Note: the PDK is modified. The flow below ran on ASAP7 with modified .lib files, in which the cells' delays, pin capacitances and power were randomly rescaled. The results are therefore not those of the original ASAP7. The other PDK files (.lef, .gds, wire RC) are unchanged.

$ cat src/rtl/alu_pkg.sv
// Shared encodings for the integer execute path and the main decoder.
package alu_pkg;

    // ALU category, alu_op[3:2]
    localparam logic [1:0] ALUBT = 2'b00;
    localparam logic [1:0] ALUAS = 2'b01;
    localparam logic [1:0] ALUSH = 2'b10;
    localparam logic [1:0] ALUFL = 2'b11;

    // Bitwise sub-ops
    localparam logic [1:0] BTNOP = 2'b00;
    localparam logic [1:0] BTXOR = 2'b01;
    localparam logic [1:0] BTOR  = 2'b10;
    localparam logic [1:0] BTAND = 2'b11;

    // Flag sub-ops, decoded in every category
    localparam logic [1:0] AFSUBS = 2'b00;
    localparam logic [1:0] AFADD  = 2'b01;
    localparam logic [1:0] AFSUBU = 2'b10;
    localparam logic [1:0] AFEQU  = 2'b11;

    // Shift sub-ops: bit 1 = shift right, bit 0 = sign fill
    localparam logic [1:0] SHSLL = 2'b00;
    localparam logic [1:0] SHSRL = 2'b10;
    localparam logic [1:0] SHSRA = 2'b11;

    // Next-PC selection, consumed by the decoder / PC logic
    localparam logic [1:0] PC_PLUS4  = 2'b00;
    localparam logic [1:0] PC_BRANCH = 2'b01;
    localparam logic [1:0] PC_JAL    = 2'b10;
    localparam logic [1:0] PC_JALR   = 2'b11;

    // Load/store access width, consumed by the LSU
    localparam logic [1:0] LSU_BYTE = 2'b00;
    localparam logic [1:0] LSU_HALF = 2'b01;
    localparam logic [1:0] LSU_WORD = 2'b10;

endpackage

$ cat src/rtl/shift_unit.sv
// Barrel shifter for SLL/SRL/SRA. The left shift with sign fill requested
// (sub-op 01) has no meaning and returns zero.
module shift_unit (
    input  logic [31:0] word,
    input  logic [4:0]  shamt,
    input  logic        sign_extend,
    input  logic        shift_right,
    output logic [31:0] result
);

    // Select shift direction and fill
    always_comb begin
        result = '0;
        if (shift_right) begin
            if (sign_extend) begin
                result = $unsigned($signed(word) >>> shamt);
            end else begin
                result = word >> shamt;
            end
        end else if (!sign_extend) begin
            result = word << shamt;
        end
    end

endmodule

$ cat src/rtl/integer_unit.sv
// RV32 integer execute block: operand select, ALU, branch flag, and a
// one-cycle registered copy of result/flag for writeback.
module integer_unit
    import alu_pkg::*;
#(
    parameter int XLEN = 32
) (
    input  logic            clk,
    input  logic            rst,
    input  logic            in_valid,
    input  logic            alu_imm,
    input  logic [XLEN-1:0] rs1,
    input  logic [XLEN-1:0] rs2,
    input  logic [XLEN-1:0] imm,
    input  logic [3:0]      alu_op,
    input  logic            flag_inv,
    output logic [XLEN-1:0] rd_comb,
    output logic            flag,
    output logic [XLEN-1:0] rd_q,
    output logic            flag_q,
    output logic            valid_q
);

    logic [XLEN-1:0] op_a;
    logic [XLEN-1:0] op_b;
    logic [1:0]      cat;
    logic [1:0]      sub;
    logic [XLEN-1:0] sum;
    logic [XLEN-1:0] diff;
    logic [XLEN-1:0] shift_res;
    logic            raw_flag;

    assign op_a = rs1;
    assign op_b = alu_imm ? imm : rs2;
    assign cat  = alu_op[3:2];
    assign sub  = alu_op[1:0];
    assign sum  = op_a + op_b;
    assign diff = op_a - op_b;

    shift_unit u_shift (
        .word        (op_a),
        .shamt       (op_b[4:0]),
        .sign_extend (sub[0]),
        .shift_right (sub[1]),
        .result      (shift_res)
    );

    // Compare flag from the sub-op, regardless of category
    always_comb begin
        raw_flag = 1'b0;
        case (sub)
            AFSUBS:  raw_flag = $signed(op_a) < $signed(op_b);
            AFADD:   raw_flag = 1'b0;
            AFSUBU:  raw_flag = op_a < op_b;
            default: raw_flag = op_a == op_b;
        endcase
    end

    assign flag = raw_flag ^ flag_inv;

    // Result mux by category
    always_comb begin
        rd_comb = '0;
        case (cat)
            ALUBT: begin
                case (sub)
                    BTXOR:   rd_comb = op_a ^ op_b;
                    BTOR:    rd_comb = op_a | op_b;
                    BTAND:   rd_comb = op_a & op_b;
                    default: rd_comb = '0;
                endcase
            end
            ALUAS:   rd_comb = (sub == 2'b01) ? sum : diff;
            ALUSH:   rd_comb = shift_res;
            default: rd_comb = {{(XLEN-1){1'b0}}, flag};
        endcase
    end

    // Writeback register: capture only on valid, valid itself always tracks
    always_ff @(posedge clk or negedge rst) begin
        if (!rst) begin
            rd_q    <= '0;
            flag_q  <= 1'b0;
            valid_q <= 1'b0;
        end else begin
            valid_q <= in_valid;
            if (in_valid) begin
                rd_q   <= rd_comb;
                flag_q <= flag;
            end
        end
    end

endmodule

$ cat config.mk
export PLATFORM = asap7
export DESIGN_NAME = integer_unit
export DESIGN_NICKNAME = d
export VERILOG_FILES = /design/src/rtl/alu_pkg.sv /design/src/rtl/shift_unit.sv /design/src/rtl/integer_unit.sv
export SDC_FILE = /design/constraint.sdc
export NUM_CORES = 1
export LEC_CHECK = 0
export BC_NLDM_LIB_FILES = /design/modified/asap7sc7p5t_AO_RVT_FF_nldm_211120.lib /design/modified/asap7sc7p5t_INVBUF_RVT_FF_nldm_220122.lib /design/modified/asap7sc7p5t_OA_RVT_FF_nldm_211120.lib /design/modified/asap7sc7p5t_SIMPLE_RVT_FF_nldm_211120.lib /design/modified/asap7sc7p5t_SEQ_RVT_FF_nldm_220123.lib
export BUFFER_PORTS_ARGS = -buffer_cell BUFx2_ASAP7_75t_R
export CAP_MARGIN = 10
export CORE_MARGIN = 2.5
export CORE_UTILIZATION = 56
export CORNER = BC
export CTS_CLUSTER_DIAMETER = 10
export DETAILED_ROUTE_END_ITERATION = 16
export PLACE_DENSITY = 0.81
export SLEW_MARGIN = 15
export SYNTH_ARGS = -nofsm -noshare
export SYNTH_HDL_FRONTEND = slang
export SYNTH_HIERARCHICAL = 1
export SYNTH_MINIMUM_KEEP_SIZE = 0
export SYNTH_SLANG_ARGS = --single-unit
$ cat constraint.sdc
# times in ps, capacitances in fF
create_clock -name clk -period 519 [get_ports clk]
set_input_delay 103.8 -clock clk [delete_from_list [all_inputs] [get_ports clk]]
set_output_delay 103.8 -clock clk [all_outputs]
set_load 1 [all_outputs]
$ cat asap7_excerpts/config.mk
# Some lines of asap7/config.mk
# The design's config.mk overrides what is set with ?=.
export DONT_USE_CELLS          = *x1p*_ASAP7* *xp*_ASAP7*
export DONT_USE_CELLS          += SDF* ICG*
export IO_PLACER_H             ?= M4
export IO_PLACER_V             ?= M5
export PLACE_DENSITY ?= 0.60
export MIN_ROUTING_LAYER       ?= M2
export MIN_CLK_ROUTING_LAYER   ?= M4
export MAX_ROUTING_LAYER       ?= M7
$ cat asap7_excerpts/tech.lef
# Some lines of asap7/lef/asap7_tech_1x_201209.lef
LAYER M2
  TYPE ROUTING ;
  DIRECTION HORIZONTAL ;
  WIDTH 0.018 ;
  PITCH 0.045 0.036 ;
END M2
LAYER M3
  TYPE ROUTING ;
  DIRECTION VERTICAL ;
  PITCH 0.036 ;
  WIDTH 0.018 ;
END M3
LAYER M4
  TYPE ROUTING ;
  DIRECTION HORIZONTAL ;
  PITCH 0.048 ;
  WIDTH 0.024 ;
END M4
LAYER M5
  TYPE ROUTING ;
  DIRECTION VERTICAL ;
  PITCH 0.048 ;
  WIDTH 0.024 ;
END M5
LAYER M6
  TYPE ROUTING ;
  DIRECTION HORIZONTAL ;
  PITCH 0.064 ;
  WIDTH 0.032 ;
END M6
LAYER M7
  TYPE ROUTING ;
  DIRECTION VERTICAL ;
  PITCH 0.064 ;
  WIDTH 0.032 ;
  TYPE ROUTING ;
  DIRECTION VERTICAL ;
END M7
# Some lines of asap7/lef/asap7sc7p5t_28_R_1x_220121a.lef
SITE asap7sc7p5t
  CLASS CORE ;
  SIZE 0.054 BY 0.270 ;
END asap7sc7p5t
$ cat asap7_excerpts/setRC.tcl
# Some lines of asap7/setRC.tcl
# kohm/um and fF/um, for estimates until the routed wires are extracted.
set_layer_rc -layer M2 -resistance 4.62311E-02 -capacitance 1.84542E-01
set_layer_rc -layer M3 -resistance 3.63251E-02 -capacitance 1.53955E-01
set_layer_rc -layer M4 -resistance 2.03083E-02 -capacitance 1.89434E-01
set_layer_rc -layer M5 -resistance 1.93005E-02 -capacitance 1.71593E-01
set_layer_rc -layer M6 -resistance 1.18619E-02 -capacitance 1.76146E-01
set_layer_rc -layer M7 -resistance 1.25311E-02 -capacitance 1.47030E-01
set_wire_rc -signal -resistance 3.23151E-02 -capacitance 1.73323E-01
set_wire_rc -clock -resistance 5.13971E-02 -capacitance 1.44549E-01
$ cat asap7_excerpts/modified/cells.lib
/* modified .lib (not the original values) */
/* Excerpt of the modified library that the flow read. It holds, for a selection of cell families,
   the type with the most instances after synthesis (run 1). Some cells of the worst setup path
   after layout (run 1) are included. Some of that path's arcs have their delay table, with only the
   index points near the path's slews and loads. Of an arc's conditions, only those that set its
   delay on the path are kept. Further tables are examples, with their first few index points only.
   All files have the units and conditions of the first. Everything else is left out. */
/* /design/modified/asap7sc7p5t_AO_RVT_FF_nldm_211120.lib (modified) */
library (asap7sc7p5t_AO_RVT_FF_nldm_211120) {
  delay_model : table_lookup;
  capacitive_load_unit (1,ff);
  leakage_power_unit : "1pW";
  time_unit : "1ps";
  voltage_unit : "1V";
  nom_voltage : 0.77;
  lu_table_template (delay_template_7x7_x1) {
    variable_1 : input_net_transition;
    variable_2 : total_output_net_capacitance;
  }
  power_lut_template (power_template_7x7_x1) {
    variable_1 : input_transition_time;
    variable_2 : total_output_net_capacitance;
  }
  cell (AO21x1_ASAP7_75t_R) {
    area : 0.08748;
    leakage_power () {
      value : 118.102;
    }
    pin (Y) {
      direction : output;
      function : "(A1 * A2) + (B)";
      max_capacitance : 46.08;
      internal_power () {
        related_pin : "B";
        when : "(!A1 * !A2)";
        rise_power (power_template_7x7_x1) {
          index_1 ("5, 10, 20");
          index_2 ("0.72, 1.44");
          values ( \
            "0.149476, 0.156508", \
            "0.142298, 0.148085", \
            "0.138096, 0.143341" \
          );
        }
      }
    }
    pin (A1) {
      direction : input;
      capacitance : 0.601408;
      rise_capacitance : 0.601408;
      fall_capacitance : 0.593249;
    }
    pin (A2) {
      direction : input;
      capacitance : 0.615148;
      rise_capacitance : 0.615148;
      fall_capacitance : 0.614981;
    }
    pin (B) {
      direction : input;
      capacitance : 0.615429;
      rise_capacitance : 0.608013;
      fall_capacitance : 0.615429;
    }
  }
  cell (AO21x2_ASAP7_75t_R) {
    area : 0.10206;
    pin (Y) {
      direction : output;
      function : "(A1 * A2) + (B)";
      max_capacitance : 92.16;
      timing () {
        related_pin : "A1";
        timing_sense : positive_unate;
        timing_type : combinational;
        cell_fall (delay_template_7x7_x1) {
          index_1 ("5, 10, 20");
          index_2 ("1.44, 2.88, 5.76");
          values ( \
            "15.8924, 18.1588, 21.8957", \
            "17.1695, 19.4323, 23.1886", \
            "20.0676, 22.2914, 26.0325" \
          );
        }
      }
    }
    pin (A1) {
      direction : input;
      capacitance : 0.601046;
      rise_capacitance : 0.601046;
      fall_capacitance : 0.59452;
    }
    pin (A2) {
      direction : input;
      capacitance : 0.616491;
      rise_capacitance : 0.616418;
      fall_capacitance : 0.616491;
    }
    pin (B) {
      direction : input;
      capacitance : 0.616737;
      rise_capacitance : 0.609758;
      fall_capacitance : 0.616737;
    }
  }
}
/* /design/modified/asap7sc7p5t_INVBUF_RVT_FF_nldm_220122.lib (modified) */
library (asap7sc7p5t_INVBUF_RVT_FF_nldm_211120) {
  lu_table_template (delay_template_7x7_x1) {
    variable_1 : input_net_transition;
    variable_2 : total_output_net_capacitance;
  }
  cell (BUFx2_ASAP7_75t_R) {
    area : 0.0729;
    leakage_power () {
      value : 194.832;
    }
    pin (Y) {
      direction : output;
      function : "A";
      max_capacitance : 92.16;
    }
    pin (A) {
      direction : input;
      capacitance : 0.467404;
      rise_capacitance : 0.467404;
      fall_capacitance : 0.467132;
    }
  }
  cell (BUFx6f_ASAP7_75t_R) {
    area : 0.1458;
    pin (Y) {
      direction : output;
      function : "A";
      max_capacitance : 184.32;
      timing () {
        related_pin : "A";
        timing_sense : positive_unate;
        timing_type : combinational;
        cell_rise (delay_template_7x7_x1) {
          index_1 ("5, 10, 20");
          index_2 ("2.88, 5.76, 11.52");
          values ( \
            "12.9683, 14.9388, 18.3463", \
            "14.796, 16.7565, 20.1345", \
            "17.7369, 19.7201, 23.1127" \
          );
        }
      }
    }
    pin (A) {
      direction : input;
      capacitance : 1.07986;
      rise_capacitance : 1.07986;
      fall_capacitance : 1.07699;
    }
  }
  cell (INVx1_ASAP7_75t_R) {
    area : 0.04374;
    leakage_power () {
      value : 43.0534;
    }
    pin (Y) {
      direction : output;
      function : "!A";
      max_capacitance : 46.08;
      timing () {
        related_pin : "A";
        timing_sense : negative_unate;
        timing_type : combinational;
        cell_rise (delay_template_7x7_x1) {
          index_1 ("10, 20");
          index_2 ("0.72, 1.44");
          values ( \
            "8.53086, 11.3164", \
            "11.2054, 14.9054" \
          );
        }
      }
    }
    pin (A) {
      direction : input;
      capacitance : 0.492276;
      rise_capacitance : 0.492248;
      fall_capacitance : 0.492276;
    }
  }
}
/* /design/modified/asap7sc7p5t_OA_RVT_FF_nldm_211120.lib (modified) */
library (asap7sc7p5t_OA_RVT_FF_nldm_211120) {
  lu_table_template (delay_template_7x7_x1) {
    variable_1 : input_net_transition;
    variable_2 : total_output_net_capacitance;
  }
  power_lut_template (power_template_7x7_x1) {
    variable_1 : input_transition_time;
    variable_2 : total_output_net_capacitance;
  }
  cell (OA21x2_ASAP7_75t_R) {
    area : 0.10206;
    leakage_power () {
      value : 161.014;
    }
    pin (Y) {
      direction : output;
      function : "(A1 * B) + (A2 * B)";
      max_capacitance : 92.16;
      timing () {
        related_pin : "B";
        timing_sense : positive_unate;
        timing_type : combinational;
        when : "(A1 * !A2)";
        cell_fall (delay_template_7x7_x1) {
          index_1 ("5, 10, 20");
          index_2 ("2.88, 5.76, 11.52");
          values ( \
            "14.777, 18.5381, 25.4988", \
            "16.4483, 20.2172, 27.1839", \
            "19.6034, 23.3965, 30.3673" \
          );
        }
      }
      internal_power () {
        related_pin : "B";
        when : "(!A1 * A2)";
        rise_power (power_template_7x7_x1) {
          index_1 ("5, 10");
          index_2 ("1.44, 2.88");
          values ( \
            "0.223311, 0.233645", \
            "0.217243, 0.226891" \
          );
        }
      }
    }
    pin (A1) {
      direction : input;
      capacitance : 0.655458;
      rise_capacitance : 0.646727;
      fall_capacitance : 0.655458;
    }
    pin (A2) {
      direction : input;
      capacitance : 0.687399;
      rise_capacitance : 0.687399;
      fall_capacitance : 0.687326;
    }
    pin (B) {
      direction : input;
      capacitance : 0.6745;
      rise_capacitance : 0.6745;
      fall_capacitance : 0.667007;
    }
  }
}
/* /design/modified/asap7sc7p5t_SIMPLE_RVT_FF_nldm_211120.lib (modified) */
library (asap7sc7p5t_SIMPLE_RVT_FF_nldm_250407) {
  lu_table_template (delay_template_7x7) {
    variable_1 : input_net_transition;
    variable_2 : total_output_net_capacitance;
  }
  power_lut_template (power_template_7x7) {
    variable_1 : input_transition_time;
    variable_2 : total_output_net_capacitance;
  }
  cell (AND2x2_ASAP7_75t_R) {
    area : 0.08748;
    cell_leakage_power : 155.362;
    leakage_power () {
      value : 155.362;
    }
    pin (Y) {
      direction : output;
      function : "(A * B)";
      max_capacitance : 92.16;
    }
    pin (A) {
      direction : input;
      capacitance : 0.571182;
      rise_capacitance : 0.571182;
      fall_capacitance : 0.559778;
    }
    pin (B) {
      direction : input;
      capacitance : 0.582781;
      rise_capacitance : 0.5819;
      fall_capacitance : 0.582781;
    }
  }
  cell (AND4x1_ASAP7_75t_R) {
    area : 0.10206;
    pin (Y) {
      direction : output;
      function : "(A * B * C * D)";
      max_capacitance : 46.08;
      timing () {
        related_pin : "C";
        timing_sense : positive_unate;
        timing_type : combinational;
        cell_fall (delay_template_7x7) {
          index_1 ("10, 20");
          index_2 ("1.44, 2.88");
          values ( \
            "12.3015, 15.1651", \
            "14.6723, 17.5554" \
          );
        }
      }
    }
    pin (A) {
      direction : input;
      capacitance : 0.664166;
      rise_capacitance : 0.662952;
      fall_capacitance : 0.664166;
    }
    pin (B) {
      direction : input;
      capacitance : 0.619998;
      rise_capacitance : 0.619998;
      fall_capacitance : 0.609349;
    }
    pin (C) {
      direction : input;
      capacitance : 0.618232;
      rise_capacitance : 0.618232;
      fall_capacitance : 0.606638;
    }
    pin (D) {
      direction : input;
      capacitance : 0.636357;
      rise_capacitance : 0.636357;
      fall_capacitance : 0.624026;
    }
  }
  cell (MAJx2_ASAP7_75t_R) {
    area : 0.13122;
    cell_leakage_power : 308.452;
    leakage_power () {
      value : 308.452;
    }
    pin (Y) {
      direction : output;
      function : "(A * B) + (A * C) + (B * C)";
      max_capacitance : 92.16;
      timing () {
        related_pin : "A";
        timing_sense : positive_unate;
        timing_type : combinational;
        cell_rise (delay_template_7x7) {
          index_1 ("5, 10");
          index_2 ("1.44, 2.88, 5.76");
          values ( \
            "22.1045, 25.5243, 31.3747", \
            "24.0256, 27.4402, 33.2763" \
          );
        }
      }
    }
    pin (A) {
      direction : input;
      capacitance : 0.534672;
      rise_capacitance : 0.534672;
      fall_capacitance : 0.534424;
    }
    pin (B) {
      direction : input;
      capacitance : 1.01307;
      rise_capacitance : 1.00412;
      fall_capacitance : 1.01307;
    }
    pin (C) {
      direction : input;
      capacitance : 0.872419;
      rise_capacitance : 0.870353;
      fall_capacitance : 0.872419;
    }
  }
  cell (NAND2x1_ASAP7_75t_R) {
    area : 0.08748;
    cell_leakage_power : 148.967;
    leakage_power () {
      value : 148.967;
    }
    pin (Y) {
      direction : output;
      function : "(!A) + (!B)";
      max_capacitance : 46.08;
      timing () {
        related_pin : "A";
        timing_sense : negative_unate;
        timing_type : combinational;
        cell_rise (delay_template_7x7) {
          index_1 ("5, 10");
          index_2 ("0.72, 1.44, 2.88");
          values ( \
            "12.1753, 15.3188, 21.4294", \
            "14.7485, 17.9109, 24.0631" \
          );
        }
      }
    }
    pin (A) {
      direction : input;
      capacitance : 1.01424;
      rise_capacitance : 1.01424;
      fall_capacitance : 0.982591;
    }
    pin (B) {
      direction : input;
      capacitance : 1.01572;
      rise_capacitance : 1.0142;
      fall_capacitance : 1.01572;
    }
  }
  cell (NOR2x1_ASAP7_75t_R) {
    area : 0.08748;
    cell_leakage_power : 108.719;
    leakage_power () {
      value : 108.719;
    }
    pin (Y) {
      direction : output;
      function : "(!A * !B)";
      max_capacitance : 46.08;
      timing () {
        related_pin : "A";
        timing_sense : negative_unate;
        timing_type : combinational;
        cell_rise (delay_template_7x7) {
          index_1 ("5, 10, 20");
          index_2 ("0.72, 1.44, 2.88");
          values ( \
            "6.17799, 7.89804, 11.2622", \
            "7.28769, 9.06264, 12.4437", \
            "8.71734, 10.8336, 14.5904" \
          );
        }
      }
    }
    pin (A) {
      direction : input;
      capacitance : 0.926024;
      rise_capacitance : 0.894838;
      fall_capacitance : 0.926024;
    }
    pin (B) {
      direction : input;
      capacitance : 0.938561;
      rise_capacitance : 0.938561;
      fall_capacitance : 0.936895;
    }
  }
  cell (OR3x1_ASAP7_75t_R) {
    area : 0.08748;
    cell_leakage_power : 139.789;
    leakage_power () {
      value : 139.789;
    }
    pin (Y) {
      direction : output;
      function : "(A) + (B) + (C)";
      max_capacitance : 46.08;
    }
    pin (A) {
      direction : input;
      capacitance : 0.614473;
      rise_capacitance : 0.614473;
      fall_capacitance : 0.613319;
    }
    pin (B) {
      direction : input;
      capacitance : 0.576396;
      rise_capacitance : 0.565372;
      fall_capacitance : 0.576396;
    }
    pin (C) {
      direction : input;
      capacitance : 0.607492;
      rise_capacitance : 0.595173;
      fall_capacitance : 0.607492;
    }
  }
  cell (OR5x1_ASAP7_75t_R) {
    area : 0.11664;
    pin (Y) {
      direction : output;
      function : "(A) + (B) + (C) + (D) + (E)";
      max_capacitance : 46.08;
      timing () {
        related_pin : "D";
        timing_sense : positive_unate;
        timing_type : combinational;
        cell_fall (delay_template_7x7) {
          index_1 ("5, 10");
          index_2 ("0.72, 1.44");
          values ( \
            "28.224, 31.1131", \
            "29.0734, 31.9641" \
          );
        }
      }
    }
    pin (A) {
      direction : input;
      capacitance : 0.5333;
      rise_capacitance : 0.5333;
      fall_capacitance : 0.53151;
    }
    pin (B) {
      direction : input;
      capacitance : 0.491129;
      rise_capacitance : 0.480419;
      fall_capacitance : 0.491129;
    }
    pin (C) {
      direction : input;
      capacitance : 0.489246;
      rise_capacitance : 0.478015;
      fall_capacitance : 0.489246;
    }
    pin (D) {
      direction : input;
      capacitance : 0.489627;
      rise_capacitance : 0.477525;
      fall_capacitance : 0.489627;
    }
    pin (E) {
      direction : input;
      capacitance : 0.52795;
      rise_capacitance : 0.515077;
      fall_capacitance : 0.52795;
    }
  }
  cell (TIEHIx1_ASAP7_75t_R) {
    area : 0.04374;
    cell_leakage_power : 1.27132;
    leakage_power () {
      value : 1.27132;
    }
    pin (H) {
      direction : output;
      function : "1";
    }
  }
  cell (XNOR2x2_ASAP7_75t_R) {
    area : 0.16038;
    cell_leakage_power : 253.159;
    leakage_power () {
      value : 253.159;
    }
    pin (Y) {
      direction : output;
      function : "(A * B) + (!A * !B)";
      max_capacitance : 92.16;
      timing () {
        related_pin : "B";
        timing_sense : negative_unate;
        timing_type : combinational;
        when : "!A";
        cell_fall (delay_template_7x7) {
          index_1 ("5, 10, 20");
          index_2 ("2.88, 5.76");
          values ( \
            "41.5467, 48.0507", \
            "43.375, 49.8782", \
            "46.2998, 52.8176" \
          );
        }
      }
      internal_power () {
        related_pin : "B";
        rise_power (power_template_7x7) {
          index_1 ("5, 10");
          index_2 ("1.44, 2.88");
          values ( \
            "1.47345, 1.4967", \
            "1.45937, 1.48123" \
          );
        }
      }
    }
    pin (A) {
      direction : input;
      capacitance : 1.04977;
      rise_capacitance : 1.04356;
      fall_capacitance : 1.04977;
    }
    pin (B) {
      direction : input;
      capacitance : 0.98391;
      rise_capacitance : 0.98391;
      fall_capacitance : 0.89067;
    }
  }
}
/* /design/modified/asap7sc7p5t_SEQ_RVT_FF_nldm_220123.lib (modified) */
library (asap7sc7p5t_SEQ_RVT_FF_nldm_220123) {
  lu_table_template (delay_template_7x7) {
    variable_1 : input_net_transition;
    variable_2 : total_output_net_capacitance;
  }
  cell (DFFASRHQNx1_ASAP7_75t_R) {
    area : 0.37908;
    leakage_power () {
      value : 318.421;
    }
    pin (QN) {
      direction : output;
      function : "IQN";
      max_capacitance : 46.08;
      timing () {
        related_pin : "CLK";
        timing_sense : non_unate;
        timing_type : rising_edge;
        cell_rise (delay_template_7x7) {
          index_1 ("5, 10");
          index_2 ("0.72, 1.44, 2.88");
          values ( \
            "39.53, 43.3091, 49.5468", \
            "41.1511, 44.9411, 51.1817" \
          );
        }
      }
    }
    pin (CLK) {
      direction : input;
      capacitance : 0.377364;
      rise_capacitance : 0.377364;
      fall_capacitance : 0.377219;
    }
    pin (D) {
      direction : input;
      capacitance : 0.467572;
      rise_capacitance : 0.467572;
      fall_capacitance : 0.465383;
    }
    pin (RESETN) {
      direction : input;
      capacitance : 0.602182;
      rise_capacitance : 0.602182;
      fall_capacitance : 0.600227;
    }
    pin (SETN) {
      direction : input;
      capacitance : 0.873345;
      rise_capacitance : 0.871582;
      fall_capacitance : 0.873345;
    }
    ff (IQN,IQNN) {
      clear : "!SETN";
      clocked_on : "CLK";
      next_state : "!D";
      preset : "!RESETN";
    }
  }
}
Results with the modified .lib:
Yosys cells after proc, flatten, opt, wreduce, memory -nomap -nowiden --
Index checks and enable logic that the tools add are counted.
Storage, ports and cells: register bits after elaboration 34, bits in latches 0, memory bits (writable) 0, ROM bits 0, bits of input ports 105, output and inout bits 67, word-level logic and storage cells 30, memories 0
Operators by class: add/sub/neg operators 2, multiply operators 0, div/mod/pow operators 0, order comparisons 2, equal/unequal tests 6, shifts and indexed selects 3, mux-type cells 8, bitwise logic cells 4, reduce and logical (&&, ||, !) cells 2
Operator list (number):
- 32-bit case mux with 3 select lines | 2
- 32-bit 2-to-1 mux | 5
- 32-bit < comparator | 2
- 32-bit adder | 1
- 32-bit bitwise AND | 1
- 32-bit equality test | 1
- 32-bit OR | 1
- 32-bit by 5-bit << shifter with 32-bit output | 1
- 32-bit by 5-bit >> shifter with 32-bit output | 1
- 32-bit by 5-bit >>> shifter with 32-bit output | 1
- 32-bit subtractor | 1
- 32-bit XOR | 1
- 2-bit equality test, second input constant | 3
- 2-bit by 1-bit equality test with 1-bit output, second input constant | 2
- 2-bit logical NOT | 2
- 1-bit case mux with 3 select lines | 1
- 1-bit XOR | 1

Depth between registers and ports, before layout --
Gate-level depths: netlist (run 1).
depth after elaboration 5, mapped depth 18

Cells and area by module --
Netlist (run 1), hierarchy kept.
Modules (own cells, without submodules):
- integer_unit | instances 1, cells each 1098, area each 126.394 um^2, seq. area each 12.889 um^2
- shift_unit | instances 1, cells each 643, area each 67.680 um^2, seq. area each 0.000 um^2

Worst setup path after synthesis (run 1) --
OpenSTA, ideal clock, no wires.
path type input-to-output, from in alu_imm, to out rd_comb[24], arrival time 413.4 ps, data required time 415.2 ps, path slack 1.8 ps, stages 13, path through BUFx6f BUFx12f NAND2x1 OA21x2 XNOR2x2 OA211x2 OA21x2 OR3x1 AO21x1 AOI21x1 AO221x1 XNOR2x2 AO21x1
Between the ends: cells in the longest elaborated chain, start to end 5, elaborated cells on any way between the ends 15
RTL lines:
- from (decl) | line integer_unit.sv:11 | input logic alu_imm,
- 32-bit 2-to-1 mux * | line integer_unit.sv:34 | assign op_b = alu_imm ? imm : rs2;
- branches (longest 3 deep; another with 32-bit subtractor)
- 32-bit case mux with 3 select lines * | line integer_unit.sv:64 | case (cat)
- to (decl) | line integer_unit.sv:17 | output logic [XLEN-1:0] rd_comb,
Mark *: on every way between the ends.

Worst setup path after layout (run 1) --
from in alu_imm, to out rd_comb[26]
Same word-level chain as after synthesis.

Cells and area after synthesis (run 1), for the excerpt's cell types --
Cells by type:
- AO21x1 | number 181, total area 15.834 um^2
- OA21x2 | number 149, total area 15.207 um^2
- INVx1 | number 131, total area 5.730 um^2
- NAND2x1 | number 124, total area 10.848 um^2
- AND2x2 | number 123, total area 10.760 um^2
- XNOR2x2 | number 114, total area 18.283 um^2
- BUFx2 | number 112, total area 8.165 um^2
- MAJx2 | number 50, total area 6.561 um^2
- OR3x1 | number 46, total area 4.024 um^2
- AND4x1 | number 39, total area 3.980 um^2
- NOR2x1 | number 36, total area 3.149 um^2
- DFFASRHQNx1 | number 34, total area 12.889 um^2
- BUFx6f | number 6, total area 0.875 um^2
- OR5x1 | number 4, total area 0.467 um^2
- AO21x2 | number 1, total area 0.102 um^2
- TIEHIx1 | number 1, total area 0.044 um^2
- types not in the excerpt (33) | number 590, total area 77.157 um^2
- all cells | number 1741, total area 194.074 um^2

Worst setup path after layout (run 1), arc by arc --
Extracted parasitics: loads include the wires, and delays are computed at the effective capacitance, not at the whole load.
Start of the path: path type input-to-output, input arrival 103.8 ps
Arc by arc:
- BUFx12f | arc A -> Y, transitions rise -> rise, input wire delay 0.2 ps, slew at the input 0.7 ps, load capacitance 9.90 fF, cell delay 12.7 ps, arrival at the output 116.7 ps
- BUFx12f | arc A -> Y, transitions rise -> rise, input wire delay 2.4 ps, slew at the input 13.9 ps, load capacitance 8.68 fF, cell delay 16.7 ps, arrival at the output 135.8 ps
- BUFx6f | arc A -> Y, transitions rise -> rise, input wire delay 1.3 ps, slew at the input 11.9 ps, load capacitance 9.00 fF, cell delay 19.1 ps, arrival at the output 156.2 ps
- OA21x2 | arc A1 -> Y, transitions rise -> rise, input wire delay 0.5 ps, slew at the input 14.9 ps, load capacitance 1.68 fF, cell delay 19.2 ps, arrival at the output 175.9 ps
- XNOR2x2 | arc B -> Y, transitions rise -> fall, input wire delay 0.1 ps, slew at the input 9.6 ps, load capacitance 3.28 fF, cell delay 44.0 ps, arrival at the output 220.0 ps
- OA211x2 | arc B -> Y, transitions fall -> fall, input wire delay 0.3 ps, slew at the input 20.7 ps, load capacitance 1.46 fF, cell delay 30.8 ps, arrival at the output 251.1 ps
- OA21x2 | arc B -> Y, transitions fall -> fall, input wire delay 0.1 ps, slew at the input 11.2 ps, load capacitance 2.97 fF, cell delay 16.7 ps, arrival at the output 267.9 ps
- AO21x1 | arc A2 -> Y, transitions fall -> fall, input wire delay 0.6 ps, slew at the input 12.6 ps, load capacitance 2.57 fF, cell delay 18.7 ps, arrival at the output 287.1 ps
- BUFx3 | arc A -> Y, transitions fall -> fall, input wire delay 0.4 ps, slew at the input 15.0 ps, load capacitance 2.33 fF, cell delay 18.9 ps, arrival at the output 306.3 ps
- AO21x2 | arc A1 -> Y, transitions fall -> fall, input wire delay 0.1 ps, slew at the input 8.7 ps, load capacitance 3.11 fF, cell delay 19.3 ps, arrival at the output 325.7 ps
- AND4x1 | arc C -> Y, transitions fall -> fall, input wire delay 0.4 ps, slew at the input 11.5 ps, load capacitance 1.63 fF, cell delay 12.9 ps, arrival at the output 339.0 ps
- OR5x1 | arc D -> Y, transitions fall -> fall, input wire delay 0.2 ps, slew at the input 9.2 ps, load capacitance 0.72 fF, cell delay 28.9 ps, arrival at the output 368.2 ps
- OA211x2 | arc B -> Y, transitions fall -> fall, input wire delay 0.1 ps, slew at the input 10.2 ps, load capacitance 1.93 fF, cell delay 28.4 ps, arrival at the output 396.7 ps
- INVx1 | arc A -> Y, transitions fall -> rise, input wire delay 0.2 ps, slew at the input 12.7 ps, load capacitance 1.16 fF, cell delay 11.1 ps, arrival at the output 408.0 ps
- BUFx2 | arc A -> Y, transitions rise -> rise, input wire delay 0.2 ps, slew at the input 13.6 ps, load capacitance 1.59 fF, cell delay 18.0 ps, arrival at the output 426.1 ps
At the end point: arrival time 426.5 ps, data required time 415.2 ps, path slack -11.3 ps

Results with the modified .lib:
==> summary.txt, run 1 <==
Route
  – 1st-pass router iterations: 5
  – DR DRC count: 0
  – DR WL M3: 3281 um
  – Drt wl/cell: 3.008 um
  – Vias/cell: 8.926
  – M2 WL: 1957 um
  – Vias: 21,240
  – 1st-iter DRT viols: 770
  – ANT nets after route: 0
  – Total wire length: 7156 um
  – Wire length on M4: 1460 um

Cells and area
  – Area of the multi-input gates: 164.9 um^2
  – Fin nets: 2,347
  – Register area: 12.89 um^2
  – Antenna cells: 0
  – Commonest non-fill, non-tap cell in the layout: BUFx3
  – Fillers: 1,554
  – Area grow syn2layout: 27.05%
  – Final core utilization: 72.30%
  – Most frequent cells in the layout: BUFx3 (374), AO21x1 (177), BUFx2 (155), OA21x2 (149), INVx1 (129)
  – Share of cells above drive strength 1: 57.65%

Timing
  – Final min period: 530.3 ps
  – Endpoints failing hold: 0
  – Fin crit share: 102.2%
  – Slew @ Worst Pin: 200.1 ps
  – Final setup fails: 18
  – Slew headroom: 37.47%
  – RSZ-0062 raised after global routing: true
  – Slew Viols, Final: 0
  – F_max: 1886 MHz
  – Clock Skew: 0 ps
  – Worst hold margin: 40.51 ps
  – Setup ws final: -11.27 ps
  – Setup tns final: -78.09 ps

Place
  – Port Buffer Count: 171
  – GPL Wtd Cong: 0.6965
  – Setup WS pre-CTS: -29.88 ps
  – DPL Wire Length: 5923 um

Worst setup path
  – Critical path, cell by cell: BUFx12f > BUFx12f > BUFx6f > OA21x2 > XNOR2x2 > OA211x2 > OA21x2 > AO21x1 > BUFx3 > AO21x2 > AND4x1 > OR5x1 > OA211x2 > INVx1 > BUFx2
  – Worst R2R Setup Slack: 412 ps
  – CP delay by family, top: compound AO/OA/AOI/OAI gates
  – Critical path buffer and inverter count: 6
  – R2R cell count: 2
  – Worst Path Arrival: 426 ps
  – Crit. End Element: output port
  – Slowest-stage cell, CP: XNOR2x2
  – Worst path required time: 415 ps
  – Worst r2r src: rd_q[17]$_DFFE_PN0P_
  – Crit path largest cell delay: 44 ps
  – Crit-path max FO: 10
  – Critical path launch point: alu_imm
  – Crit Path Category: in -> out
  – Levels on crit path: 15
  – Worst r2r dst: rd_q[17]$_DFFE_PN0P_
  – Critical path launch point type: input pin
  – Crit path to: rd_comb[26]

Floorplanning
  – Core Region: 341.1 um^2
  – Row count: 68
  – Die W: 23.62 um
  – Area of the die: 557.7 um^2
  – Die height: 23.62 um
  – IO Count: 172
  – Initial Utilization: 56.90%

Synth
  – Yosys warnings: 33
  – Cell count after synthesis: 1,741
  – Distinct cells, synth: 49
  – Register area share after synthesis: 6.641%
  – Synthesized flop and latch total: 34
  – Mean post-synth cell area: 0.1115 um^2
  – Post-synthesis adder-cell area fraction: 3.381%
  – Largest family of logic cells by synthesized area: compound AO/OA/AOI/OAI gates
  – Netlist Area Pre-Place: 194.1 um^2
  – XOR/XNOR Fraction of Synth Area: 10.01%
  – Post-synthesis simple-gate area fraction: 23.51%
  – Compound-gate portion of the synthesized area: 47.13%

Clock network
  – Post-CTS Hold Buffers: 0
  – Root Buffer: BUFx4
  – Clock-pin slew on the worst setup and hold paths: 16 ps
  – Clock Sinks: 34
  – Max Root-Sink Buffers: 2
  – CTS tree: built
  – Total CTS buffers: 5
  – Worst skew pair latency: 46 ps
  – H-tree depth: 2

Flow run
  – Max cap viols: 0

Status
  – Failing checks: negative setup slack
  – Status: complete, but fails checks

Power
  – Pwr/cell area: 5962 nW/um^2
  – Worst VDD drop: 1.876 mV
  – Overall Power: 1.470 mW
  – P_leak: 299.1 nW

Global route
  – First-pass GRT wire length: 10,200 um
  – Largest net degree at the start of global routing: 54
  – Overall Global Routing Usage: 14.27%
  – Number of global-route vias before repair: 18,110
  – Total grt overflow: 0

Hold path
  – Hold WC Path Type: reg -> reg
layer usage:
| layer | vias to the layer above | global-route usage [%] | part of all wire (%) |
|---|---|---|---|
| M5 | 21 | 4.751 | 6.1 |
| M7 | - | 0.1004 | 0.070 |
| M4 | 368 | 6.891 | 20 |
| M2 | 10840 | 29.19 | 27 |
| M1 | 7443 | - | - |
| M6 | 2 | 0 | 0.20 |
| M3 | 2558 | 28.55 | 46 |
synth_stat cells (all sizes together):
cell | instances | area [um^2]
NAND2 | 128 | 11.43
AND4 | 39 | 3.980
INV | 136 | 6.051
BUF | 144 | 11.98
NOR3 | 13 | 2.085
AND2 | 123 | 10.76
OA33 | 3 | 0.4374
OA22 | 2 | 0.2916
OA221 | 1 | 0.2333
AOI211 | 32 | 5.599
TIEHI | 1 | 0.04374
AO22 | 46 | 6.036
AO31 | 21 | 4.899
AOI22 | 12 | 1.750
OA211 | 125 | 14.58
XOR2 | 5 | 0.8019
AOI21 | 28 | 3.266
OR3 | 46 | 4.024
OR2 | 24 | 2.100
AND3 | 47 | 4.112
MAJ | 50 | 6.561
AO222 | 4 | 0.6998
NAND3 | 6 | 0.9623
OAI21 | 47 | 5.482
OA31 | 3 | 0.6561
OA222 | 1 | 0.1750
AO221 | 67 | 9.783
NOR2 | 36 | 3.149
AOI221 | 8 | 1.633
DFFASRHQN | 34 | 12.89
XNOR2 | 116 | 18.63
AO21 | 182 | 15.94
AO211 | 6 | 1.400
OA21 | 149 | 15.21
AND5 | 1 | 0.1166
OAI22 | 9 | 1.312
AO32 | 18 | 2.100
OR5 | 4 | 0.4666
OR4 | 24 | 2.449
stage by stage:
step | area [um^2] | instances
finish | 246.6 | 2379
detailed placement | 238.0 | 2337
CTS | 242.0 | 2356
global placement | 238.0 | 2337
global route | 246.6 | 2379
floorplan | 195.5 | 1774
registers in the layout, summed over array words and instances (netlist names):
signal	flops
rd_q	32
valid_q	1
flag_q	1
how the worst min path moves through the flow:
stage,to,cells after the start,startpoint
6_report,rd_q[14]$_DFFE_PN0P_,1,rd_q[14]$_DFFE_PN0P_
5_1_grt,rd_q[14]$_DFFE_PN0P_,1,rd_q[14]$_DFFE_PN0P_
4_1_cts,rd_q[14]$_DFFE_PN0P_,1,rd_q[14]$_DFFE_PN0P_
3_5_place_dp,rd_q[14]$_DFFE_PN0P_,1,rd_q[14]$_DFFE_PN0P_
3_3_place_gp,rd_q[14]$_DFFE_PN0P_,1,rd_q[14]$_DFFE_PN0P_
2_1_floorplan,rd_q[14]$_DFFE_PN0P_,1,rd_q[14]$_DFFE_PN0P_
repair_timing:
item                       4_1_cts  5_1_grt
cloned                           3        2
setup endpoints to repair       33       32
hold endpoints to repair         0        0
setup buffers                    8       21
resized for setup               42       63
pin swaps                       19       26
logic make-up after synthesis:
| family | count (synthesis) |
|---|---|
| flops | 34 |
| simple gates | 491 |
| fa+ha+maj | 50 |
| xor+xnor | 121 |
| buf+inv | 280 |
| other cells | 1 |
| compound gates | 764 |
power by group:
group,total [mW],internal [mW],switching [mW]
Clock,0.0958,0.0675,0.0284
Combinational,1.22,0.727,0.491
Sequential,0.155,0.146,0.00934
Total,1.47,0.941,0.529
layout make-up:
type / count / share of cell area (%)
clock inverters: 1 / 0.03548
well taps: 136 / 1.608
multi-input cells: 1427 / 66.89
repair buffers: 604 / 22.75
flip-flops and latches: 34 / 5.227
tie cells: 34 / 0.6031
clock buffers: 7 / 0.3725
inverters: 136 / 2.507
No activity file was read; power rests on OpenSTA's default activity.
==> inputs of run 2 (changes only) <==
SKIP_LAST_GASP = 1   (was unset)
Results with the modified .lib:
==> summary.txt, run 2 (same netlist as run 1, synthesis figures left out) <==
Floorplanning
  – Row count: 68 (unchanged)
  – Area of the die: 557.7 um^2 (unchanged)
  – IO Count: 172 (unchanged)
  – Core Region: 341.1 um^2 (unchanged)
  – Initial Utilization: 56.90% (unchanged)
  – Die W: 23.62 um (unchanged)
  – Die height: 23.62 um (unchanged)

Clock network
  – Root Buffer: BUFx4
  – Clock Sinks: 34 (unchanged)
  – Total CTS buffers: 5 (unchanged)
  – H-tree depth: 2 (unchanged)
  – CTS tree: built
  – Worst skew pair latency: 46 ps (about the same)
  – Clock-pin slew on the worst setup and hold paths: 16 ps (about the same)
  – Max Root-Sink Buffers: 2 (unchanged)

Timing
  – RSZ-0062 raised after global routing: true
  – F_max: 1896 MHz (+0.53%)
  – Final min period: 527.5 ps (-2.810 ps)
  – Setup tns final: -108.1 ps (-30.01 ps)
  – Final setup fails: 23 (+5)
  – Slew Viols, Final: 0 (unchanged)
  – Endpoints failing hold: 0 (unchanged)
  – Slew @ Worst Pin: 199.3 ps (-0.8279 ps)
  – Slew headroom: 37.73% (+0.26 points)
  – Setup ws final: -8.455 ps (+2.810 ps)
  – Fin crit share: 101.6% (-0.54 points)
  – Clock Skew: 0 ps (unchanged)

Route
  – Vias/cell: 8.876 (-0.56%)
  – 1st-pass router iterations: 4 (-1)
  – DR DRC count: 0 (unchanged)
  – Total wire length: 7151 um (about the same)
  – ANT nets after route: 0 (unchanged)
  – Drt wl/cell: 3.005 um (-0.11%)
  – 1st-iter DRT viols: 696 (-9.6%)
  – Vias: 21,130 (-0.52%)

Worst setup path
  – Worst Path Arrival: 424 ps (-3 ps)
  – Critical path launch point: alu_imm
  – Crit path largest cell delay: 44 ps (about the same)
  – Critical path launch point type: input pin
  – Worst path required time: 415 ps (about the same)
  – Crit. End Element: output port
  – Critical path, cell by cell: BUFx12f > BUFx12f > BUFx6f > OA21x2 > XNOR2x2 > OA211x2 > OA21x2 > AO21x1 > BUFx3 > AO21x2 > AND4x1 > OR5x1 > OA211x2 > INVx1 > BUFx2
  – Slowest-stage cell, CP: XNOR2x2
  – Crit Path Category: in -> out
  – Crit-path max FO: 10 (unchanged)
  – Worst r2r src: rd_q[17]$_DFFE_PN0P_

Place
  – Port Buffer Count: 171 (unchanged)
  – DPL Wire Length: 5923 um (unchanged)
  – GPL Wtd Cong: 0.6965 (unchanged)

Global route
  – Total grt overflow: 0 (unchanged)
  – Number of global-route vias before repair: 18,110 (unchanged)
  – Overall Global Routing Usage: 14.27% (unchanged)
  – First-pass GRT wire length: 10,200 um (unchanged)
  – Largest net degree at the start of global routing: 54 (unchanged)

Cells and area
  – Fin nets: 2,348 (+0.043%)
  – Max FFs per register: 32 (unchanged)
  – Final core utilization: 72.15% (-0.15 points)
  – Fillers: 1,565 (+0.71%)
  – Commonest non-fill, non-tap cell in the layout: BUFx3
  – Antenna cells: 0 (unchanged)
  – Area grow syn2layout: 26.80%
  – Biggest register: rd_q
  – Share of cells above drive strength 1: 57.53% (-0.11 points)
  – Largest regs: rd_q x32, flag_q x1, valid_q x1
  – Most frequent cells in the layout: BUFx3 (373), AO21x1 (177), BUFx2 (162), OA21x2 (149), INVx1 (129)

Status
  – Failing checks: negative setup slack
  – Status: complete, but fails checks

Power
  – Worst VDD drop: 1.930 mV (+2.9%)
  – P_leak: 297.5 nW (-0.52%)
  – Overall Power: 1.465 mW (-0.35%)
  – Pwr/cell area: 5953 nW/um^2 (-0.15%)

Flow run
  – Max cap viols: 0 (unchanged)

Hold path
  – Hold WC Path Type: reg -> reg
  – Hold path startpoint: rd_q[14]$_DFFE_PN0P_
==> run 2: cell types whose count changed in the layout (fill, tap and decap cells not counted) <==
cell and change:
AO22x1 +1, AO22x2 -1, BUFx12f -1, BUFx2 +7
BUFx3 -1, BUFx4f -2, BUFx6f -2, NAND2x1 +2
NAND2x2 -2
==> run 2: layer usage <==
metal	part of all wire [%]	vias to the layer above	global-route usage (%)	wire, um
M1	-	7446	-	-
M2	27	10780	29.19	1961
M7	0.070	-	0.1004	5
M4	20	361	6.891	1453
M6	0.25	2	0	18
M5	6.0	26	4.751	432
M3	46	2515	28.55	3280
==> run 2: path summary, 6_finish.rpt <==
| kind | slack (ps) | end | cells after the start |
|---|---|---|---|
| worst max-delay path | -8 | rd_comb[26] | 15 |
| worst min-delay path | 40 | rd_q[14]$_DFFE_PN0P_ | 1 |
| worst max register to register | 412 | rd_q[17]$_DFFE_PN0P_ | 2 |
| worst min register to register | 40 | rd_q[14]$_DFFE_PN0P_ | 1 |
| max in group asynchronous | 425 | rd_q[31]$_DFFE_PN0P_ | 1 |
| min in group asynchronous | 69 | rd_q[25]$_DFFE_PN0P_ | 1 |
==> run 2: through the flow <==
step                      std cells  worst slack (ps)  hold slack [ps]  instance area (um^2)
after global placement         2337            -25.09            38.66                 238.0
after detailed placement       2337            -29.88            39.82                 238.0
after global routing           2380            -14.36            41.50                 246.1
after floorplan                1774             1.818            37.33                 195.5
after CTS                      2356            -3.181            40.13                 242.0
final                          2380            -8.455            40.27                 246.1
==> run 2: final cells by class <==
class	count	area [um^2]	area share, %
inverters	136	6.182	2.512
multi-input cells	1427	164.8	66.97
repair buffers	605	55.74	22.65
clock inverters	1	0.08748	0.03555
flip-flops and latches	34	12.89	5.238
well taps	136	3.966	1.612
clock buffers	7	0.9185	0.3733
tie cells	34	1.487	0.6043
==> run 2: power by group <==
| group | total [mW] | switching [mW] | leakage (nW) | internal (mW) |
|---|---|---|---|---|
| logic | 1.21 | 0.490 | 289 | 0.723 |
| registers | 0.155 | 0.00932 | 6.57 | 0.146 |
| clock network | 0.0960 | 0.0285 | 1.79 | 0.0675 |
| total | 1.46 | 0.528 | 298 | 0.936 |
==> run 2: timing repair <==
| action | in CTS | in global routing |
|---|---|---|
| endpoints found under the setup margin | 33 | 32 |
| hold endpoints to repair | 0 | 0 |
| pin swaps | 19 | 24 |
| gates resized for setup | 41 | 48 |
| gates cloned | 3 | 2 |
| setup buffers | 8 | 22 |
| hold buffers | 0 | 0 |
==> run 2: critical path, delay by kind of cell <==
kind	cells	cell delay, ps
xor+xnor	1	44
buf+inv	6	94
simple gates	2	41
compound gates	6	133
==> inputs of run 3 (changes only) <==
PLACE_DENSITY = 0.9   (was 0.81)
Results with the modified .lib:
==> summary.txt, run 3 (same netlist as run 1, synthesis figures left out) <==
Status
  – Status: complete, but fails checks
  – Failing checks: negative setup slack

Route
  – Vias: 22,510 (+6.5%)
  – DR WL M3: 3626 um (+11%)
  – Drt wl/cell: 3.349 um (+11%)
  – 1st-pass router iterations: 5 (+1)
  – Wire length on M4: 1642 um (+13%)
  – Total wire length: 7920 um (+11%)
  – M2 WL: 1929 um (-1.6%)
  – Vias/cell: 9.517 (+7.2%)
  – ANT nets after route: 0 (unchanged)
  – DR DRC count: 0 (unchanged)
  – 1st-iter DRT viols: 956 (+37%)

Global route
  – Number of global-route vias before repair: 19,050 (+5.2%)
  – Busiest layer in global routing: M3
  – First-pass GRT wire length: 10,750 um (+5.4%)
  – Grt M4 use: 7.686% (+0.79 points)
  – Largest net degree at the start of global routing: 59 (+9.3%)
  – Grt M2 use: 29.26% (+0.065 points)
  – Total grt overflow: 0 (unchanged)
  – Global Route M3 Usage: 30.57% (+2.0 points)
  – Overall Global Routing Usage: 15.11% (+0.84 points)

Power
  – Pwr/cell area: 6048 nW/um^2 (+1.6%)
  – P_leak: 297.6 nW (about the same)
  – Worst VDD drop: 1.718 mV (-11%)

Cells and area
  – Max FFs per register: 32 (unchanged)
  – Fillers: 1,292 (-17%)
  – Area of the multi-input gates: 165.7 um^2 (+0.51%)
  – Biggest register: rd_q
  – Fin area: 245.5 um^2 (-0.24%)
  – Most frequent cells in the layout: BUFx3 (376), AO21x1 (174), BUFx2 (151), OA21x2 (149), INVx1 (128)
  – Fin nets: 2,333 (-0.64%)
  – Final core utilization: 71.98% (-0.17 points)
  – Area grow syn2layout: 26.50%
  – Antenna cells: 0 (unchanged)
  – Commonest non-fill, non-tap cell in the layout: BUFx3
  – Share of cells above drive strength 1: 58.14% (+0.61 points)
  – Final cell count without fillers: 2,365 (-0.63%)
  – Register area: 12.89 um^2 (unchanged)
  – Largest regs: rd_q x32, flag_q x1, valid_q x1

Floorplanning
  – Die height: 23.62 um (unchanged)
  – Die W: 23.62 um (unchanged)
  – IO Count: 172 (unchanged)
  – Row count: 68 (unchanged)
  – Area of the die: 557.7 um^2 (unchanged)
  – Initial Utilization: 56.90% (unchanged)
  – Core Region: 341.1 um^2 (unchanged)

Hold path
  – Hold path startpoint: rd_q[14]$_DFFE_PN0P_
  – Hold endpoint: rd_q[14]$_DFFE_PN0P_
  – Hold WC Path Type: reg -> reg
  – Min-Delay Path Depth: 1 (unchanged)

Timing
  – Clock Skew: 0 ps (unchanged)
  – RSZ-0062 raised after global routing: true
  – Slew @ Worst Pin: 142.0 ps (-57.24 ps)
  – Setup tns final: -331.4 ps (-223.3 ps)
  – Endpoints failing hold: 0 (unchanged)
  – Final setup fails: 29 (+26%)
  – Fin crit share: 103.3% (+1.7 points)
  – Setup ws final: -17.03 ps (-8.570 ps)
  – Slew headroom: 55.62% (+18 points)
  – Final min period: 536.0 ps (+8.570 ps)
  – F_max: 1866 MHz (-1.6%)
  – Slew Viols, Final: 0 (unchanged)

Worst setup path
  – Crit-path max FO: 9 (-1)
  – R2R cell count: 2 (unchanged)
  – Critical path, cell by cell: BUFx12f > BUFx6f > BUFx12f > NAND2x2 > OA21x2 > XNOR2x2 > OR4x1 > OR5x1 > OR5x1 > OR4x1 > AND3x1 > XNOR2x1 > AO21x2 > BUFx2
  – CP delay by family, top: simple AND/OR/NAND/NOR gates
  – Crit Path Category: in -> out
  – Worst r2r src: rd_q[20]$_DFFE_PN0P_
  – Worst Path Arrival: 432 ps (+9 ps)
  – Critical path buffer and inverter count: 4 (-2)
  – Critical path launch point type: input pin
  – Worst r2r dst: rd_q[20]$_DFFE_PN0P_
  – Slowest-stage cell, CP: XNOR2x2
  – Crit path largest cell delay: 40 ps (-4 ps)
  – Crit. End Element: output port
  – Worst R2R Setup Slack: 412 ps (about the same)
  – Worst path required time: 415 ps (about the same)

Place
  – DPL Wire Length: 6120 um (+3.3%)
  – Port Buffer Count: 171 (unchanged)
  – GPL Wtd Cong: 0.7452 (+7.0%)
  – Placed cells: 2,302 (-1.5%)
  – Cell Area, Placed: 234.1 um^2 (-1.6%)

Clock network
  – Clock-pin slew on the worst setup and hold paths: 16 ps (about the same)
  – H-tree depth: 2 (unchanged)
  – CTS tree: built
  – Clock Sinks: 34 (unchanged)
  – Max Root-Sink Buffers: 2 (unchanged)
  – Total CTS buffers: 5 (unchanged)
  – Root Buffer: BUFx4
  – Worst skew pair latency: 46 ps (about the same)

Flow run
  – Max cap viols: 0 (unchanged)
[run 3: worst max-delay path by stage]
stage                        from           to  slack (ps)  depth (start not counted)
after CTS                 alu_imm  rd_comb[14]         -12                         15
after detailed placement  alu_imm   rd_comb[6]         -28                         15
final                     alu_imm   rd_comb[0]         -17                         14
after global routing      alu_imm  rd_comb[27]         -21                         16
after global placement    alu_imm   rd_comb[6]         -24                         15
after floorplan           alu_imm  rd_comb[24]           2                         13
[run 3: what timing repair did]
item | in CTS | in global routing
gates resized for setup | 81 | 45
setup buffers | 17 | 29
hold buffers | 0 | 0
endpoints found under the setup margin | 33 | 32
gates cloned | 8 | 2
pin swaps | 43 | 38
[run 3: cell type report]
type | count | area share [%]
inverter | 136 | 2.482
clock inverter | 1 | 0.03563
tie | 34 | 0.6058
clock buffer | 7 | 0.3742
timing repair buffer | 590 | 22.16
tap | 136 | 1.615
multi-input combinational | 1427 | 67.48
sequential | 34 | 5.250
[run 3: worst register-to-register path: stages (launching register included)]
cell and delay (ps):
DFFASRHQNx1 51, NAND2x1 23, OA21x2 21
[run 3: where the power goes]
part           total [mW]  switching (mW)  internal [mW]
logic                1.23           0.511          0.721
registers           0.156         0.00977          0.146
clock network      0.0966          0.0291         0.0675
[run 3: through the flow]
stage	setup slack [ps]	total power, mW	hold slack (ps)
finish	-17.03	1.485	40.31
global route	-21.35	1.499	40.97
CTS	-12.33	1.411	39.52
detailed placement	-27.90	1.283	39.29
global placement	-24.47	1.262	38.78
floorplan	1.818	0.9198	37.33
[run 3: routing by layer]
layer	vias to the layer above	part of all wire, %
M3	3136	46
M6	10	0.66
M7	-	0.23
M2	11170	24
M5	65	8.2
M4	712	21
M1	7414	-
